File: src/rtl/cw_capture_ctrl.sv
// cw_capture_ctrl: trace-RAM capture sequencer (arm, pre-fill, circular trigger wait, post count, done).
// Define CW_CAPTURE_QUAL_EN to honour sample_qual as a per-sample storage qualifier.
module cw_capture_ctrl #(
  parameter int DEPTH_LOG2 = 10
) (
  input  logic        trig_clk,
  input  logic        trig_rstn,
  input  logic        arm,
  input  logic        abort,
  input  logic [15:0] pre_len,
  input  logic        trig_hit,
  input  logic        sample_qual,
  output logic        wt_ce,
  output logic        wt_en,
  output logic [15:0] wt_addr,
  output logic [15:0] trig_addr,
  output logic [15:0] start_addr,
  output logic [1:0]  state,
  output logic        triggered,
  output logic        done,
  output logic        wrapped
);
  localparam int AW = DEPTH_LOG2;
  localparam logic [AW-1:0] AMAX = '1;
  typedef enum logic [2:0] {S_IDLE, S_PRE, S_WAIT, S_POST, S_DONE} state_t;
  state_t fsm_q, fsm_d, ph;
  logic [AW-1:0] ptr_q, ptr_d, cnt_q, cnt_d, pre_q, pre_d, addr_q, addr_d;
  logic [AW-1:0] taddr_q, taddr_d, saddr_q, saddr_d;
  logic [AW-1:0] pre_new, pe, ptr, cnt, cnt_n;
  logic [1:0] st_q, st_d;
  logic ce_q, ce_d, en_q, en_d, trg_q, trg_d, done_q, done_d, wrap_q, wrap_d;
  logic qual, arm_acc, abt, act, go, hit, last;
`ifdef CW_CAPTURE_QUAL_EN
  assign qual = sample_qual;
`else
  logic unused_qual;
  assign qual = 1'b1;
  assign unused_qual = sample_qual;
`endif
  // ph is the phase that owns the sample presented this cycle; an accepted
  // arm makes that very sample the first write of the new capture.
  always_comb begin
    arm_acc = arm & (fsm_q == S_IDLE || fsm_q == S_DONE);
    abt = abort & (fsm_q inside {S_PRE, S_WAIT, S_POST});
    pre_new = (pre_len > 16'(AMAX)) ? AMAX : pre_len[AW-1:0];
    pe = arm_acc ? pre_new : pre_q;
    ph = arm_acc ? ((pre_new == '0) ? S_WAIT : S_PRE) : fsm_q;
    ptr = arm_acc ? '0 : ptr_q;
    cnt = arm_acc ? '0 : cnt_q;
    cnt_n = cnt + 1'b1;
    act = (ph inside {S_PRE, S_WAIT, S_POST}) & ~abt;
    go = act & qual;
    hit = go & (ph == S_WAIT) & trig_hit;
    last = (ph == S_PRE) ? (cnt_n == pe) : (cnt_n == AMAX - pe);
    fsm_d = abt ? S_IDLE
          : hit ? ((pe == AMAX) ? S_DONE : S_POST)
          : (go && ph != S_WAIT && last) ? ((ph == S_PRE) ? S_WAIT : S_DONE)
          : ph;
    cnt_d = (go && ph != S_WAIT) ? (last ? '0 : cnt_n) : (hit ? '0 : cnt);
    ptr_d = go ? ptr + 1'b1 : ptr;
    addr_d = go ? ptr : (arm_acc ? '0 : addr_q);
    pre_d = pe;
    en_d = go;
    ce_d = act;
    st_d = act ? ph[1:0] : 2'd0;
    done_d = (fsm_q == S_DONE) & ~arm_acc;
    trg_d = hit | (trg_q & ~arm_acc);
    taddr_d = hit ? ptr : (arm_acc ? '0 : taddr_q);
    saddr_d = hit ? ptr - pe : (arm_acc ? '0 : saddr_q);
    wrap_d = (go & ~arm_acc & (addr_q == AMAX)) | (wrap_q & ~arm_acc);
  end
  always_ff @(posedge trig_clk or negedge trig_rstn)
    if (!trig_rstn) begin
      fsm_q <= S_IDLE;
      ptr_q <= '0;
      cnt_q <= '0;
      pre_q <= '0;
      addr_q <= '0;
      taddr_q <= '0;
      saddr_q <= '0;
      st_q <= '0;
      ce_q <= 1'b0;
      en_q <= 1'b0;
      trg_q <= 1'b0;
      done_q <= 1'b0;
      wrap_q <= 1'b0;
    end else begin
      fsm_q <= fsm_d;
      ptr_q <= ptr_d;
      cnt_q <= cnt_d;
      pre_q <= pre_d;
      addr_q <= addr_d;
      taddr_q <= taddr_d;
      saddr_q <= saddr_d;
      st_q <= st_d;
      ce_q <= ce_d;
      en_q <= en_d;
      trg_q <= trg_d;
      done_q <= done_d;
      wrap_q <= wrap_d;
    end
  assign wt_ce = ce_q;
  assign wt_en = en_q;
  assign wt_addr = 16'(addr_q);
  assign trig_addr = 16'(taddr_q);
  assign start_addr = 16'(saddr_q);
  assign state = st_q;
  assign triggered = trg_q;
  assign done = done_q;
  assign wrapped = wrap_q;
endmodule

File: config.mk
export PLATFORM = ihp-sg13g2
export DESIGN_NAME = cw_capture_ctrl
export DESIGN_NICKNAME = d
export VERILOG_FILES = /design/src/rtl/cw_capture_ctrl.sv
export SDC_FILE = /design/constraint.sdc
export NUM_CORES = 1
export LEC_CHECK = 0
export BUFFER_PORTS_ARGS = -buffer_cell sg13g2_buf_2
export CORE_MARGIN = 18
export CORE_UTILIZATION = 60
export CTS_BUF_LIST = sg13g2_buf_2
export DETAILED_ROUTE_END_ITERATION = 6
export PLACE_DENSITY = 0.84
export SKIP_LAST_GASP = 1
export SYNTH_ARGS = -nofsm -noshare
export SYNTH_HDL_FRONTEND = slang
export SYNTH_SLANG_ARGS = --single-unit
File: constraint.sdc
create_clock -name trig_clk -period 6.3 [get_ports trig_clk]
set_clock_uncertainty 0.05 [all_clocks]
set_input_delay 1.26 -clock trig_clk [delete_from_list [all_inputs] [get_ports trig_clk]]
set_output_delay 1.26 -clock trig_clk [all_outputs]
set_load 0.02 [all_outputs]
======== Word-level counts from Yosys, hierarchy flattened ========
Index checks and enable logic that the tools add are counted.
cells by class
  eq/ne operators ......................... 12
  bitwise gates (word level) .............. 14
  add/sub/neg operators ................... 4
  magnitude comparators ................... 1
  mux-type cells .......................... 21
  reductions and logical operators ........ 9
operator list
  cell                    count
  $mux 10                 12
  $add 10x1->10 const B   2
  $eq 10x10->1            2
  $eq 10x10->1 const B    2
  $mux 3                  6
  $gt 16x10->1 const B    1
  $eq 3x2->1 const B      4
  $and 1x1->1             10
  $logic_not 10->1        1
  $sub 10x10->10          1
  $sub 10x10->10 const A  1
  $eq 3x1->1 const B      2
  $reduce_bool 3->1       2
  $mux 2                  2
  $reduce_bool 2->1       2
  $eq 3x3->1 const B      1
  $logic_not 3->1         1
  $ne 3x2->1 const B      1
  $logic_and 1x1->1       2
  $not 1->1               2
  $or 1x1->1              2
  $logic_or 1x1->1        1
  $mux 1                  1
word-level totals
  input bits .............................. 22
  flip-flop bits (word level) ............. 69
  output and inout port bits .............. 55
  word-level logic and storage cells ...... 73

======== Depth between registers and ports, before layout ========
  depth in word-level cells ............... 13
  depth in mapped cells ................... 11
  mapped depth without buffers ............ 9

======== Least setup slack after synthesis ========
No wires, ideal clock.
  path kind ............................... input port to flip-flop
  from .................................... input pre_len[12]
  to ...................................... register fsm_q[1]
  data required time ...................... 6.131 ns
  setup time .............................. 0.119 ns
  data arrival time ....................... 2.708 ns
  path buffers ............................ 2
  slack ................................... 3.424 ns
  cell stages on the path ................. 10
  cells stage by stage .................... or4_1 > buf_4 > nor4_2 > a221oi_1 > or3_1 > or4_1 > a22oi_1 > buf_4 > nand2_2 > mux2_1
between the ends
  word-level cells in the longest chain between the ends .. 13
  elaborated cells between the ends (all ways) .. 26
  classes of those cells .................. 1 x add/sub; 1 x order compare; 7 x eq/ne; 10 x mux; 3 x bitwise; 4 x reduce/logical
ends and longest elaborated chain
  element                                                 RTL line  source
  from (decl)                                             10        input logic [15:0] pre_len,
  $gt 16x10->1 (*)                                        45        pre_new = (pre_len > 16'(AMAX)) ? AMAX : pre_len[AW-1:0];
  $mux 10 (*)                                             45
  branches (longest 9 deep; another with $sub 10x10->10)  --
  $mux 3 (*)                                              56        : hit ? ((pe == AMAX) ? S_DONE : S_POST)
  $mux 3 (*)                                              55        fsm_d = abt ? S_IDLE
  net fsm_d[1]                                            26        state_t fsm_q, fsm_d, ph;
  to (signal assigned)                                    88        fsm_q <= fsm_d;
  to (decl)                                               26
Mark *: on every way through the listed nets, which the timed path passes.
A chain may end at the register's enable or synchronous reset.

======== Worst setup path in the final report ========
  from .................................... input pre_len[12]
  to ...................................... register saddr_q[3]
between the ends
  word-level cells in the longest chain between the ends .. 11
  elaborated cells between the ends (all ways) .. 16
  classes of those cells .................. 1 x add/sub; 1 x order compare; 3 x eq/ne; 5 x mux; 3 x bitwise; 3 x reduce/logical
ends and longest elaborated chain
  element                                       RTL line  source
  $gt 16x10->1 (*)                              45
  $mux 10 (*)                                   45
  $logic_not 10->1                              47        ph = arm_acc ? ((pre_new == '0) ? S_WAIT : S_PRE) : fsm_q;
  $mux 2                                        47
  $mux 3                                        47
  $eq 3x1->1 (tied with other cells)            51        act = (ph inside {S_PRE, S_WAIT, S_POST}) & ~abt;
  $reduce_bool 3->1                             51
  $and 1x1->1                                   51
  $and 1x1->1 (2 in a row)                      53        hit = go & (ph == S_WAIT) & trig_hit;
  $mux 10 or $reduce_bool 2->1 (tied branches)  --
  to (signal assigned)                          94        saddr_q <= saddr_d;
  to (decl)                                     28        logic [AW-1:0] taddr_q, taddr_d, saddr_q, saddr_d;
Every way passes the cells marked *; elsewhere a longest branch is shown, timed or not.

==> results by group <==
Clock network
  • Post-CTS Setup Bufs: 0
  • Post-CTS sizing: 0
  • CTS Buf Count: 17
  • # H-tree levels: 4
  • CTS Sinks: 69
  • Clock Pin Slew Worst Setup and Hold Paths: 0.06 ns
  • Clock Tree Buf Depth: 2
  • Hold buffer count at CTS: 0
  • CTS tree: built
  • Clock Latency Late Sink: 0.31 ns
  • Root Buffer: buf_2

Yosys
  • Top cells by area, synth: dfrbpq_1, nand2_1, xnor2_1
  • Synth area leader: dfrbpq_1
  • Synth Flop Type: dfrbpq_1
  • Sequential element share of the synthesized area: 43.87%
  • Synth Warn #: 1
  • Syn avg cell area: 15.11 sq um
  • Share of Yosys cell area claimed by the top area cell type: 43.87%
  • Most instantiated cells after synthesis: dfrbpq_1, nand2_1, buf_1
  • Count leader, synth: dfrbpq_1
  • Cell Area, Synth: 7706 sq um
  • Mapped Cells: 510
  • Number of synthesized register bits: 69
  • Distinct cells, synth: 35

Power and ir drop
  • Peak VDD IR: 0.001890 V
  • Final total power: 1127 uW
  • Leakage: 0.2889 uW
  • Pwr Density: 135.7 nW/um^2

Cells and area
  • # nets final: 604
  • Area grow syn2layout: 7.841%
  • Design area: 8310 sq um
  • Fill cells: 629
  • Inserted Diodes: 0
  • Share of layout cells above drive strength 1: 13.71%

Timing
  • Period minus WS final: 3.013 ns
  • Post-Route Setup TNS: 0 ns
  • Fmax: 0.3319 GHz
  • Period Utilization, post-route: 47.82%
  • Final Hold Viols: 0
  • Relative max-transition margin: 84.43%
  • Least-Margin Pin Slew: 0.3903 ns
  • Final setup viols: 0
  • Final WS setup: 3.287 ns
  • RSZ-0062 raised after global routing: false
  • Worst hold slack: 0.2552 ns
  • Pins over their fanout limit: 1
  • Pins Over Slew Limit: 0

Hold path
  • Worst Hold Path Cells: 2
  • HP Start: saddr_q[7]
  • Tightest Hold Check Type: flip-flop to flip-flop
  • WHS Endpoint: saddr_q[7]

Floorplanning
  • # rows: 29
  • Starting Density: 62.32%
  • Top Ports: 77
  • Core area: 12370 sq um
  • Die ar.: 22300 sq um
  • DIE HEIGHT: 149.3 um
  • Chip width: 149.3 um
  • N_taps: 0

Routing
  • Avg Vias per Cell: 6.486
  • Router iterations before antenna repair: 4
  • DR vias: 3833
  • Final wirelength: 15.33 mm
  • DRT iter0 DRCs: 279
  • ANT nets after route: 0
  • DRC: 0
  • DR WL/cell: 25.94 um

Placement
  • RePlAce Congestion: 0.5443
  • # port buffers: 57
  • Post-DP HPWL: 12.09 mm
  • Pre-CTS setup slack: 3.017 ns
  • Cell Area, Placed: 8096 sq um

GRT
  • Vias in the first global route: 3779
  • Pin count of the biggest net entering global routing: 17
  • First-pass GRT wire length: 24.18 mm
  • Antenna violations before repair: 0
  • Grt ovf: 0
  • Total GRT Usage: 9.578%

Worst setup path
  • Worst-path fanout max: 8
  • Worst setup EP type: flip-flop
  • Reg-to-reg endpoint: saddr_q[3]
  • Worst r2r src: fsm_q[0]
  • R2r worst-path depth: 11
  • WP data required: 6.42 ns
  • Setup CP Type: primary input to flip-flop
  • WP data arrival: 3.13 ns
  • R2r setup slk: 4.01 ns
  • Critical Path Start Type: primary input

Outcome
  • Status: complete, but fails checks
  • Violated checks: max-fanout violations

Run
  • MaxCap Viol Count: 0
[critical path, cell delays in order]
cell     delay, ns
buf_2         0.06
or4_1         0.28
nor4_2        0.16
buf_1         0.21
a21oi_1       0.16
nor2_1        0.13
nand3_1       0.22
buf_1         0.18
buf_1         0.16
buf_1         0.17
o21ai_1       0.14
[power by group]
part | internal [uW] | switching [uW]
Clock | 57.6 | 98.9
Combinational | 106 | 185
Sequential | 645 | 34.8
[layer usage]
metal | vias to the layer above | wire length [um] | GRT usage (%) | part of all wire [%]
Metal1 | 1928 | - | - | -
Metal2 | 1730 | 8022 | 25.37 | 52
Metal3 | 175 | 6293 | 13.95 | 41
Metal4 | 0 | 1016 | 0.3749 | 6.6
Metal5 | - | 0 | 0 | 0
[through the flow]
stage	utilization, %	std cells
2_1_floorplan	-	527
3_3_place_gp	65.47	563
3_5_place_dp	65.47	563
4_1_cts	67.20	591
5_1_grt	67.20	591
6_report	67.20	591
[how the worst max path moves through the flow]
stage | from | end | slack (ns) | cells past startpoint
after floorplan | pre_len[12] | fsm_q[1] | 3.42 | 10
after global placement | pre_len[12] | cnt_q[4] | 3.06 | 11
after detailed placement | pre_len[12] | saddr_q[3] | 3.02 | 12
after CTS | pre_len[12] | saddr_q[3] | 3.32 | 11
after global routing | pre_len[12] | saddr_q[3] | 3.15 | 11
final | pre_len[12] | saddr_q[3] | 3.29 | 11
[layout make-up]
class / instances / area, sq um / share of cell area, %
inverter: 19 / 108.9 / 1.310
multi-input combinational: 356 / 3640 / 43.80
clock buffer: 17 / 154.2 / 1.856
tie: 18 / 130.6 / 1.572
clock inverter: 11 / 59.88 / 0.7205
timing repair buffer: 101 / 836.4 / 10.07
sequential: 69 / 3380 / 40.68
[sequential cells by signal (all words and copies together) (netlist names), 2 cells and up]
| signal | count |
|---|---|
| addr_q | 10 |
| cnt_q | 10 |
| fsm_q | 3 |
| pre_q | 10 |
| ptr_q | 10 |
| saddr_q | 10 |
| state | 2 |
| taddr_q | 10 |
[kinds of logic after synthesis]
kind of cell              after synthesis  share of synthesized area, %
buffers and inverters                  84                         8.807
other                                   1                       0.09419
muxes                                   6                         1.413
AOI/OAI and AO/OA                     107                         14.33
and+or+nand+nor                       201                         23.57
DFF                                    69                         43.87
xor gates and xnor gates               42                         7.912
[cell usage in the layout (no fill, tap or decap), drive strengths merged]
cell / instances
a21o: 11
a21oi: 34
a221oi: 13
a22oi: 13
and2: 8
and3: 5
and4: 12
buf: 118
dfrbpq: 69
inv: 30
mux2: 6
nand2: 65
nand2b: 9
nand3: 20
nand4: 14
nor2: 34
nor2b: 7
nor3: 10
nor4: 5
o21ai: 36
or2: 5
or3: 4
or4: 3
tielo: 18
xnor2: 28
xor2: 14
(Power assumes the default switching activity.)
